### src/rtl/sd_pad_bank.sv
// Bank of bidirectional SD pad lanes with shared direction control,
// registered drive, input synchroniser and bus-release turnaround.
module sd_pad_bank #(
   parameter int WIDTH       = 4,
   parameter int SYNC_STAGES = 2,
   parameter int TURN_CYCLES = 2,
   parameter int OPEN_DRAIN  = 0
) (
   input  logic             sd_clock,
   input  logic             reset,
   input  logic             enable,
   input  logic             output_input,
   input  logic [WIDTH-1:0] data_in,
   output logic [WIDTH-1:0] data_out,
   input  logic [WIDTH-1:0] pad_in,
   output logic [WIDTH-1:0] pad_out,
   output logic [WIDTH-1:0] pad_oe,
   output logic             dir_ready
);

   localparam int CW = (TURN_CYCLES > 0) ? $clog2(TURN_CYCLES + 1) : 1;
   localparam int LOAD_I = (TURN_CYCLES > 0) ? TURN_CYCLES - 1 : 0;
   localparam logic [CW-1:0] CNT_LOAD = CW'(LOAD_I);

   typedef enum logic [1:0] {
      RX      = 2'd0,
      TURN_TX = 2'd1,
      TX      = 2'd2,
      TURN_RX = 2'd3
   } state_t;

   state_t state;
   state_t state_next;
   logic [CW-1:0] cnt;
   logic [CW-1:0] cnt_next;
   logic [WIDTH-1:0] oe_next;
   logic [WIDTH-1:0] out_next;
   logic rdy_next;
   logic [WIDTH-1:0] sync_q [SYNC_STAGES];

   logic drive_req;
   assign drive_req = enable && output_input;

   always_ff @(posedge sd_clock) begin
      if (reset) begin
         for (int i = 0; i < SYNC_STAGES; i++) begin
            sync_q[i] <= '1;
         end
      end else begin
         sync_q[0] <= pad_in;
         for (int i = 1; i < SYNC_STAGES; i++) begin
            sync_q[i] <= sync_q[i-1];
         end
      end
   end

   always_comb begin
      state_next = state;
      cnt_next   = cnt;
      unique case (state)
         RX: begin
            if (drive_req) begin
               if (TURN_CYCLES == 0) begin
                  state_next = TX;
               end else begin
                  state_next = TURN_TX;
                  cnt_next   = CNT_LOAD;
               end
            end
         end
         TURN_TX: begin
            if (!drive_req) begin
               state_next = RX;
            end else if (cnt == '0) begin
               state_next = TX;
            end else begin
               cnt_next = cnt - CW'(1);
            end
         end
         TX: begin
            if (!drive_req) begin
               if (TURN_CYCLES == 0) begin
                  state_next = RX;
               end else begin
                  state_next = TURN_RX;
                  cnt_next   = CNT_LOAD;
               end
            end
         end
         TURN_RX: begin
            // Release is unconditional; requests wait until RX.
            if (cnt == '0) begin
               state_next = RX;
            end else begin
               cnt_next = cnt - CW'(1);
            end
         end
         default: begin
            state_next = RX;
            cnt_next   = '0;
         end
      endcase
   end

   // Outputs register off the next state so the pads switch on the same edge.
   always_comb begin
      oe_next  = '0;
      out_next = '1;
      rdy_next = (state_next == RX) || (state_next == TX);
      if (state_next == TX) begin
         if (OPEN_DRAIN != 0) begin
            oe_next  = ~data_in;
            out_next = '0;
         end else begin
            oe_next  = '1;
            out_next = data_in;
         end
      end
   end

   always_ff @(posedge sd_clock) begin
      if (reset) begin
         state     <= RX;
         cnt       <= '0;
         pad_oe    <= '0;
         pad_out   <= '1;
         dir_ready <= 1'b1;
         data_out  <= '1;
      end else begin
         state     <= state_next;
         cnt       <= cnt_next;
         pad_oe    <= oe_next;
         pad_out   <= out_next;
         dir_ready <= rdy_next;
         if (state == RX) begin
            data_out <= sync_q[SYNC_STAGES-1];
         end
      end
   end

endmodule

### config.mk
export PLATFORM = ihp-sg13g2
export DESIGN_NAME = sd_pad_bank
export DESIGN_NICKNAME = d
export VERILOG_FILES = /design/src/rtl/sd_pad_bank.sv
export SDC_FILE = /design/constraint.sdc
export NUM_CORES = 1
export LEC_CHECK = 0
export ABC_AREA = 0
export BUFFER_PORTS_ARGS = -buffer_cell sg13g2_buf_2
export CAP_MARGIN = 40
export CORE_UTILIZATION = 40
export DETAILED_ROUTE_END_ITERATION = 10
export GPL_ROUTABILITY_DRIVEN = 0
export PLACE_DENSITY = 0.74
export RECOVER_POWER = 50
export SYNTH_ARGS = -nofsm -noshare
export SYNTH_HDL_FRONTEND = slang
export SYNTH_SLANG_ARGS = --single-unit
### constraint.sdc
create_clock -name sd_clock -period 0.95 [get_ports sd_clock]
set_input_delay 0.285 -clock sd_clock [delete_from_list [all_inputs] [get_ports sd_clock]]
set_output_delay 0.285 -clock sd_clock [all_outputs]
set_load 0.01 [all_outputs]
**After elaboration in Yosys (flattened, before gate mapping)**

Memory sizes are Yosys's and may differ from the RTL's. A register that Yosys moved wholly into a read port is not among the register bits.
Cells that the tools add are included.

- Reduce and logical (&&, ||, !) cells: 7
- Multiplexer cells: 17
- Bitwise gates (word level): 3
- Add/subtract/negate cells: 1
- Equality and inequality tests: 7

Operators by type and width:

| cell | count |
|---|---|
| $mux 2 | 9 |
| $pmux 2 s4 | 2 |
| $mux 4 | 3 |
| $eq 2x2->1 const B | 3 |
| $logic_not 2->1 | 3 |
| $ne 2x2->1 const B | 3 |
| $mux 1 | 3 |
| $reduce_and 3->1 | 1 |
| $eq 2x1->1 const B | 1 |
| $or 1x1->1 | 2 |
| $reduce_or 2->1 | 1 |
| $sub 2x1->2 const B | 1 |
| $logic_and 1x1->1 | 1 |
| $logic_or 1x1->1 | 1 |
| $not 1->1 | 1 |

- Memories: 1
- Flip-flop bits (word level): 13
- RAM bits: 8
- Word-level logic and storage cells: 41
- Input bits: 12
- Output and inout bits: 13

Memories:

| memory | depth | width | rd ports | clocked after Yosys merged registers in | write ports | RTL line | text |
|---|---|---|---|---|---|---|---|
| sync_q | 2 | 4 | 2 | 1 | 2 | 39 | `logic [WIDTH-1:0] sync_q [SYNC_STAGES];` |

**Longest topological paths before layout**

Gate-level depths: netlist (run 1).

- Depth after elaboration: 7
- Gate-level depth with buffers: 3
- Mapped depth without buffers: 3

**Worst setup path before layout (run 1)**

Ideal clock, no wire load.

- Path type: input -> register
- Start point: input port output_input
- End point: register state[1]
- Buffers on the path: 0
- Setup slack: 0.211 ns
- Data arrival time: 0.613 ns
- Required time: 0.824 ns
- Library setup time: 0.126 ns
- Stages on the path: 3
- Cell sequence: nand2_2 -> or4_1 -> a21oi_1

- Word-level cells in the longest chain between the ends: 3
- Elaborated cells on any way between the ends: 5
- Classes of those cells: mux: 4; reduce/logical: 1

Ends and longest elaborated chain:

| element | RTL line | text |
|---|---|---|
| start, declared | 12 | `input logic output_input,` |
| $logic_and 1x1->1 (*) | 42 | `assign drive_req = enable && output_input;` |
| $mux 2, on equally long branches | 81, 62, 72 |  |
| $pmux 2 s4 (*) | 60 | `unique case (state)` |
| end signal, assigned | 130 | `state <= state_next;` |
| end, declared | 32 | `state_t state;` |

Mark *: on every way between the ends. The rest lies on a longest branch, timed or not.
A chain may end at the register's enable or synchronous reset.

**Final worst setup path (run 1)**

- Start point: register state[0]
- End point: register cnt[0]

- Word-level cells in the longest chain between the ends: 3
- Elaborated cells on any way between the ends: 9
- Classes of those cells: eq/ne: 6; mux: 1; reduce/logical: 2

Ends and longest elaborated chain:

| element | RTL line | text |
|---|---|---|
| $eq 2x2->1, or another cell as far along | 60 |  |
| $ne 2x2->1 (no line) | - |  |
| $reduce_and 3->1 (no line) | - |  |
| end signal, assigned | 131 | `cnt <= cnt_next;` |
| end, declared | 34 | `logic [CW-1:0] cnt;` |

Several ways; a longest one is shown, not always the timed one.

==> flow_summary_export.csv, run 1 <==
group,metric,value,unit
global_routing,grt_start_max_net_pins,9,
synthesis,ys_seq_area_share,65.3,%
global_routing,antenna_found_initial,0,
critical_path,path_buf_inv,0,
die,rows,16,
pwr,p_per_area,780,nW/um^2
synthesis,ys.warnings.count,1,
route,ant_nets,0,
sta,finalSetupViolCount,0,
place,place_ws,0.0674,ns
clock_tree,cts_setup_buffers,0,
route,wirelength,2.46,mm
sta,hold_ws,0.259,ns
clock_tree,clk_latency,0.20,ns
sta,setup_slack,0.114,ns
clock_tree,cts_num_sinks,22,
route,dr.pass1.iters,4,
sta,slew_headroom,92.9,%
synthesis,netlist_area,1650,um^2
global_routing,grt_pass1_vias,678,
sta,finalHoldViolCount,0,
die,dieArea,9840,um^2
clock_tree,htree_levels,2,
synthesis,synth_cell_types,24,
synthesis,ys_top_cells_by_area,"dfrbpq_1 65%, or2_1 7.7%, mux2_1 4.4%, o21ai_1 3.3%, nor3_1 2.2%",
final_layout,post-route-util,53.0,%
route,wl_per_cell,19.1,um
final_layout,antenna_cells,0,
final_layout,syn_to_final_growth,24.1,%
critical_path,critical-path-max-stage-delay,0.25,ns
die,core-area,3860,um^2
synthesis,synth_area_per_cell,21.1,um^2
clock_tree,cts_made_buffers,5,
pwr,ir_drop,3.91,mV
route,drtIter0Drc,14,
route,via_per_inst,4.54,
sta,setup_tns,0,ns
sta,fin_skew,0.0111,ns
place,dpl.hpwl,2.02,mm
sta,min_period,0.836,ns
final_layout,regArea,1080,um^2
critical_path,critical_path.max_fanout,7,
clock_tree,cts_tree,"built",
final_layout,multi_input_area,510,um^2
sta,fmax,1.20,GHz
outcome,status,"finished clean",
clock_tree,cts-root-buf,"buf_2",
final_layout,drive_gt1_share,20.2,%
final_layout,final_nets,141,
synthesis,yosys.area.top_type,"dfrbpq_1",
critical_path,worstPathRequired,1.02,ns
synthesis,synth-seq-cells,22,
critical_path,worstPathCellList,"nand2b_1 -> o21ai_1 -> a221oi_1",
clock_tree,cts.clk_slew.worst_paths,0.07,ns
place,io_buffers,24,
clock_tree,cts-resized-gates,0,
clock_tree,cts.path.max_buffers,2,
route,drc,0,
global_routing,grt_pass1_wl,4.08,mm
synthesis,yosysTopAreaCellShare,65.3,%
route,vias,586,
die,ios,25,
critical_path,cp-start-kind,"flip-flop",
global_routing,gr-total-overflow,0,
sta,finalCritPeriodShare,88.0,%
sta,tightest_slew,0.178,ns
pwr,power.leakage,120,nW
die,die_x,99.2,um
final_layout,fillCellCount,227,
critical_path,arrival,0.91,ns
sta,rsz0062_at_grt,"no",
critical_path,criticalPathCategory,"reg2reg",
sta,drv_fanout,0,
clock_tree,cts_hold_buf,0,
global_routing,grt.total_usage,4.11,%
die,dieHeight,99.2,um
die,initial_core_util,42.7,%
sta,slew_viol_final,0,
job,maxCapViolCount,0,
synthesis,synthCells,78,
critical_path,critPathTopFamily,"compound AO/OA/AOI/OAI gates",
critical_path,worst_path_max_delay_cell,"dfrbpq_1",
min_path,holdCritPathClass,"in2reg",
die,n_tap_cell,0,
critical_path,endpoint_kind,"flip-flop",
report_power, final:
part	switching (mW)	internal (mW)
combinational	0.0497	0.0463
clock	0.182	0.111
sequential	0.00930	1.20
total	0.241	1.36
per-layer routing:
| layer | GRT usage [%] | routed length, um | vias to the layer above |
|---|---|---|---|
| Metal1 | - | - | 354 |
| Metal5 | 0 | 0 | - |
| Metal4 | 0.203 | 63 | 0 |
| Metal2 | 11.4 | 1490 | 224 |
| Metal3 | 5.60 | 911 | 8 |
state kept, by name (all words and copies together), names as in the netlist:
signal     flops
state          2
data_out       4
pad_out        4
sync_q         8
pad_oe         1
dir_ready      1
cnt            2
cell type report:
cell class                      count  share of cell area, %
Inverter                            2                  0.532
Tie cell                           22                   7.80
Multi-Input combinational cell     48                   24.9
Clock inverter                      2                  0.532
Clock buffer                        5                   2.22
Timing Repair Buffer               28                   11.3
Sequential cell                    22                   52.7
cells by family after synthesis:
family,synth area share (%)
compound gates,7.37
flops,65.3
mux,5.61
simple gates,18.3
other cells,0.440
buf+inv,2.97
synth_stat cells:
library cell and number:
a21o_1 2, a21oi_1 3, a221oi_1 1, buf_1 4
buf_2 1, dfrbpq_1 22, inv_1 2, mux2_1 4
mux2_2 1, nand2_1 1, nand2_2 1, nand2b_1 1
nand2b_2 1, nand3b_1 1, nor2_1 3, nor2_2 1
nor2b_1 1, nor3_1 4, nor3_2 1, o21ai_1 6
or2_1 14, or2_2 1, or4_1 1, tiehi 1
cells in the final DEF (no fill, tap or decap), drive strengths merged:
cell type and count:
nor2b 1, mux2 5, nor2 4, dfrbpq 22, nand2b 2, buf 33, or2 15, or4 1
o21ai 6, a21o 2, nand2 2, inv 4, a221oi 1, nor3 5, a21oi 3, tiehi 22
nand3b 1
final timing paths:
path              cells after the start                       to                    start  slack, ns
setup reg to reg                      3      cnt[0]$_SDFFE_PP0P_      state[0]$_SDFF_PP0_       0.11
setup / recovery                      3      cnt[0]$_SDFFE_PP0P_      state[0]$_SDFF_PP0_       0.11
hold / removal                        2  sync_q[0][1]$_SDFF_PP1_                pad_in[1]       0.26
hold reg to reg                       1  sync_q[1][2]$_SDFF_PP1_  sync_q[0][2]$_SDFF_PP1_       0.29
worst reg2reg max path, delay by kind of cell (launching register included):
family | cells | stage delay, ns
AO/OA/AOI/OAI | 2 | 0.31
flip-flops | 1 | 0.25
AND/OR/NAND/NOR | 1 | 0.16
metrics by stage:
stage / total power [mW] / std cells / cell area, um^2
after floorplan: 1.29 / 99 / 1800
after global routing: 1.67 / 129 / 2050
after detailed placement: 1.32 / 122 / 2010
final: 1.60 / 129 / 2050
after CTS: 1.61 / 129 / 2070
after global placement: 1.32 / 122 / 2010
Note: power is estimated with default switching activity, not from simulation.
==> inputs of run 2 (changes only) <==
Settings changed: ABC_AREA 0 to 1.
==> flow_summary_export.csv, run 2 <==
group,metric,value,unit
final_layout,final_nets,149,
clock_tree,cts-resized-gates,0,
final_layout,top_regs,"sync_q: 8 flops, data_out: 4 flops, pad_out: 4 flops",
route,wl_per_cell,16.6,um
route,drc,0,
global_routing,grt_pass1_wl,3.66,mm
die,rows,16,
die,initial_core_util,42.3,%
die,dieHeight,98.7,um
sta,setup_tns,0,ns
pwr,p_per_area,837,nW/um^2
route,wl_metal2,1.57,mm
route,via_per_inst,4.38,
place,place_ws,0.0341,ns
critical_path,critical_path.max_fanout,6,
sta,fin_skew,0.00407,ns
final_layout,drive_gt1_share,24.8,%
sta,fmax,1.20,GHz
global_routing,antenna_found_initial,0,
route,ant_nets,0,
global_routing,grt_start_max_net_pins,9,
sta,drv_fanout,0,
route,drtIter0Drc,12,
synthesis,ys_top_cells_by_area,"dfrbpq_1 66%, nand2b_1 4.5%, inv_1 3.7%, nand3_1 3.4%, nand2_1 2.7%",
pwr,ir_drop,4.75,mV
final_layout,fillCellCount,222,
critical_path,critical-path-max-stage-delay,0.25,ns
min_path,holdCritPathClass,"in2reg",
critical_path,rr_startpoint,"state[1]$_SDFF_PP0_",
route,wl_metal4,2,um
place,dpl.hpwl,1.84,mm
clock_tree,cts.path.max_buffers,2,
route,vias,600,
sta,finalSetupViolCount,0,
synthesis,synth_cell_types,19,
synthesis,synth_common_cells,"22 x dfrbpq_1, 11 x inv_1, 8 x nand2b_1, 6 x nand2_1, 6 x nand3_1",
die,die_x,98.7,um
synthesis,ys_seq_area_share,66.4,%
pwr,power.leakage,122,nW
final_layout,regMostFlops,"sync_q",
synthesis,synth_area_per_cell,18.6,um^2
die,core-area,3830,um^2
critical_path,endpoint_kind,"flip-flop",
clock_tree,clk_latency,0.19,ns
critical_path,cp-start-kind,"flip-flop",
clock_tree,cts-root-buf,"buf_2",
clock_tree,cts_hold_buf,0,
place,io_buffers,24,
clock_tree,cts_tree,"built",
die,ios,25,
outcome,status,"finished clean",
critical_path,worst_path_max_delay_cell,"dfrbpq_1",
sta,finalHoldViolCount,0,
clock_tree,cts.clk_slew.worst_paths,0.06,ns
final_layout,antenna_cells,0,
min_path,hp-start,"pad_in[1]",
sta,min_period,0.831,ns
clock_tree,htree_levels,2,
critical_path,worstPathRequired,1.03,ns
route,dr_wl_metal3,706,um
route,dr.pass1.iters,4,
critical_path,worstPathCellList,"nand2_1 -> nor2_1 -> or2_1 -> and2_1",
route,wirelength,2.27,mm
final_layout,final_cell_mix,"24 x buf_2, 22 x dfrbpq_1, 22 x tiehi",
job,maxCapViolCount,0,
synthesis,synth-seq-cells,22,
final_layout,layout_commonest_cell,"buf_2",
synthesis,ys.warnings.count,1,
synthesis,synth_flop_cell,"dfrbpq_1",
sta,tightest_slew,0.156,ns
die,dieArea,9740,um^2
clock_tree,cts_made_buffers,5,
sta,setup_slack,0.119,ns
synthesis,yosysTopAreaCellShare,66.4,%
clock_tree,cts_num_sinks,22,
critical_path,criticalPathCategory,"reg2reg",
synthesis,synthCells,87,
die,n_tap_cell,0,
sta,slew_headroom,93.8,%
synthesis,netlist_area,1620,um^2
global_routing,gr-total-overflow,0,
clock_tree,cts_setup_buffers,0,
sta,rsz0062_at_grt,"no",
synthesis,yosys.area.top_type,"dfrbpq_1",
sta,finalCritPeriodShare,87.4,%
final_layout,largest_register_ffs,8,
global_routing,grt_pass1_vias,583,
critical_path,critPathLaunch,"state[1]$_SDFF_PP0_",
synthesis,synth.most_common_cell,"dfrbpq_1",
final_layout,syn_to_final_growth,24.0,%
sta,slew_viol_final,0,
critical_path,arrival,0.91,ns
global_routing,grt.total_usage,3.70,%
-- run 2: cell type report --
type                            instances  area [um^2]  share of cell area, %
Timing Repair Buffer                   26          223                   11.1
Tie cell                               22          160                   7.94
Clock buffer                            5         45.4                   2.25
Sequential cell                        22         1080                   53.6
Inverter                               15         87.1                   4.33
Multi-Input combinational cell         45          408                   20.3
Clock inverter                          2         10.9                  0.541
-- run 2: metal layers --
layer	vias to the layer above	GRT usage, %	part of all wire [%]
Metal5	-	0	0
Metal4	0	0	0.088
Metal3	2	4.39	31
Metal2	242	11.3	69
Metal1	356	-	-
-- run 2: through the flow --
stage / power [mW] / util [%] / instances / hold WS (ns) / instance area (um^2)
after floorplan: 1.36 / - / 108 / 0.253 / 1770
after global placement: 1.41 / 51.4 / 130 / 0.256 / 1970
after detailed placement: 1.42 / 51.4 / 130 / 0.261 / 1970
after CTS: 1.70 / 52.9 / 137 / 0.235 / 2030
after global routing: 1.76 / 52.5 / 137 / 0.221 / 2010
final: 1.69 / 52.5 / 137 / 0.243 / 2010
-- run 2: cell families after synthesis --
kind of cell / Yosys count / synth area share (%)
AO/OA/AOI/OAI: 8 / 4.47
buffers and inverters: 19 / 7.72
flip-flops: 22 / 66.4
other: 1 / 0.447
AND/OR/NAND/NOR: 37 / 20.9
-- run 2: final timing paths --
path | slack [ns] | depth (start not counted) | endpoint
worst max-delay path | 0.12 | 4 | pad_oe[2]$_SDFF_PP0_
worst min-delay path | 0.24 | 2 | sync_q[0][1]$_SDFF_PP1_
worst max register to register | 0.12 | 4 | pad_oe[2]$_SDFF_PP0_
worst min register to register | 0.28 | 1 | sync_q[1][2]$_SDFF_PP1_
-- run 2: where the power goes --
| group | internal (mW) | switching, mW | total (mW) |
|---|---|---|---|
| logic | 0.0605 | 0.0800 | 0.140 |
| registers | 1.23 | 0.0172 | 1.25 |
| clock network | 0.111 | 0.182 | 0.293 |
| total | 1.41 | 0.279 | 1.69 |
-- run 2: worst max-delay path: cells and delay by family (launching register included) --
kind / cells / cell delay (ns)
flops: 1 / 0.25
simple gates: 4 / 0.47
==> inputs of run 3 (changes only) <==
--- a/config.mk
+++ b/config.mk
@@ -11,5 +11,6 @@
 export CORE_UTILIZATION = 40
+export CTS_BUF_LIST = sg13g2_buf_16
 export DETAILED_ROUTE_END_ITERATION = 10
 export GPL_ROUTABILITY_DRIVEN = 0
-export PLACE_DENSITY = 0.74
+export PLACE_DENSITY = 0.7
 export RECOVER_POWER = 50
--- a/constraint.sdc
+++ b/constraint.sdc
@@ -3,2 +3,2 @@
 set_output_delay 0.285 -clock sd_clock [all_outputs]
-set_load 0.01 [all_outputs]
+set_load 0.05 [all_outputs]
==> flow_summary_export.csv, run 3 (synthesis gave the netlist of run 2 again) <==
group,metric,value,unit
global_routing,grt.total_usage,3.68,%
pwr,p_sw,0.427,mW
pwr,sw_frac_of_total,17.1,%
critical_path,worstPathCellList,"buf_1 -> inv_1 -> nand2_1 -> nor2_2 -> and2_1",
sta,drv_fanout,0,
critical_path,cp.depth,5,
critical_path,critical_path.max_fanout,7,
sta,finalHoldViolCount,0,
place,placed_area,1960,um^2
route,ant_nets,0,
place,place_ws,0.0474,ns
die,dieHeight,98.7,um
final_layout,top_regs,"sync_q: 8 flops, data_out: 4 flops, pad_out: 4 flops",
outcome,status,"finished clean",
final_layout,fillCellCount,221,
global_routing,grt_pass1_wl,3.47,mm
final_layout,regMostFlops,"sync_q",
sta,setup_tns,0,ns
place,io_buffers,24,
critical_path,ff2ff_path_depth,3,
clock_tree,htree_levels,2,
final_layout,syn_to_final_growth,34.7,%
clock_tree,cts-resized-gates,0,
die,ios,25,
clock_tree,cts_hold_buf,0,
critical_path,worst_path_max_delay_cell,"buf_1",
clock_tree,clk_latency,0.13,ns
route,dr.max_layer_used,"Metal4",
die,initial_core_util,42.3,%
route,wl_per_cell,16.2,um
pwr,p_total,2.50,mW
pwr,p_clk_share,42.0,%
die,n_tap_cell,0,
final_layout,regArea,1080,um^2
pwr,power.leakage,115,nW
clock_tree,cts-root-buf,"buf_16",
critical_path,criticalPathCategory,"in2reg",
route,wl_metal2,1.34,mm
clock_tree,cts_setup_buffers,0,
sta,rsz0062_at_grt,"no",
critical_path,rr_startpoint,"state[1]$_SDFF_PP0_",
job,maxCapViolCount,0,
die,dieArea,9740,um^2
critical_path,worstPathRequired,0.97,ns
sta,fmax,1.23,GHz
sta,hold_ws,0.263,ns
pwr,internal_power,2.08,mW
die,rows,16,
final_layout,drive_gt1_share,24.3,%
critical_path,arrival,0.83,ns
global_routing,grt_pass1_vias,573,
final_layout,final_nets,148,
die,die_x,98.7,um
sta,finalCritPeriodShare,85.3,%
route,dr.pass1.iters,2,
pwr,p_per_area,1150,nW/um^2
sta,slew_viol_final,0,
critical_path,cp-start-kind,"primary input",
final_layout,fin_cells,136,
pwr,pwr-share-seq,50.4,%
critical_path,critPathTopFamily,"simple AND/OR/NAND/NOR gates",
route,wl_metal4,5,um
clock_tree,cts_made_buffers,5,
critical_path,critical-path-max-stage-delay,0.12,ns
route,dr_wl_metal3,860,um
sta,setup_slack,0.140,ns
final_layout,multi_input_area,408,um^2
route,drtIter0Drc,11,
place,placedCellCount,129,
final_layout,largest_register_ffs,8,
final_layout,antenna_cells,0,
final_layout,post-route-util,57.0,%
clock_tree,cts_num_sinks,22,
sta,slew_headroom,88.4,%
route,wirelength,2.20,mm
min_path,holdCritPathClass,"reg2reg",
sta,tightest_slew,0.292,ns
min_path,hp-start,"sync_q[0][1]$_SDFF_PP1_",
global_routing,gr-total-overflow,0,
place,dpl.hpwl,1.64,mm
pwr,share_comb_of_total_power,7.6,%
clock_tree,cts.path.max_buffers,2,
sta,min_period,0.810,ns
global_routing,grt_start_max_net_pins,9,
min_path,holdPathStages,1,
final_layout,final_area,2180,um^2
clock_tree,cts_tree,"built",
critical_path,critPathLaunch,"reset",
route,drc,0,
critical_path,endpoint_kind,"flip-flop",
pwr,ir_drop,7.35,mV
sta,fin_skew,0.00107,ns
route,vias,580,
clock_tree,cts.clk_slew.worst_paths,0.02,ns
die,core-area,3830,um^2
global_routing,antenna_found_initial,0,
critical_path,path_buf_inv,2,
final_layout,final_cell_mix,"22 x dfrbpq_1, 22 x tiehi, 18 x buf_2",
route,via_per_inst,4.26,
sta,finalSetupViolCount,0,
critical_path,reg2reg_slack,0.15,ns
-- run 3: changes by cell type in the layout (fill, tap and decap cells not counted) --
cell / change
buf_16: +5
buf_2: -6
nand2_1: -1
nand2_2: +1
nor2_1: +1
nor2_2: -1
-- run 3: final timing paths --
| path | end |
|---|---|
| min | sync_q[1][1]$_SDFF_PP1_ |
| max | pad_oe[2]$_SDFF_PP0_ |
| min reg2reg | sync_q[1][1]$_SDFF_PP1_ |
| max reg2reg | data_out[0]$_SDFFE_PP1P_ |
-- run 3: worst reg2reg max path: stages (launching register included) --
cell and delay, ns:
dfrbpq_1 0.22, nor2_1 0.26, a21oi_1 0.13, o21ai_1 0.05
-- run 3: power groups by stage --
stage          combinational, mW  sequential (mW)  clock, mW
2_1_floorplan             0.0984             1.31          0
5_1_grt                    0.210             1.27       1.11
3_3_place_gp               0.192             1.27          0
4_1_cts                    0.196             1.26       1.07
6_report                   0.190             1.26       1.05
3_5_place_dp               0.195             1.27          0
-- run 3: final cells by class --
cell class,instances,area share [%]
Sequential cell,22,49.3
Clock buffer,5,10.4
Timing Repair Buffer,25,9.80
Inverter,15,3.99
Clock inverter,2,0.498
Multi-Input combinational cell,45,18.7
Tie cell,22,7.31
-- run 3: metal layers --
metal,vias up,global-route usage [%]
Metal1,357,-
Metal2,221,10.4
Metal3,2,5.04
Metal4,0,0
Metal5,-,0
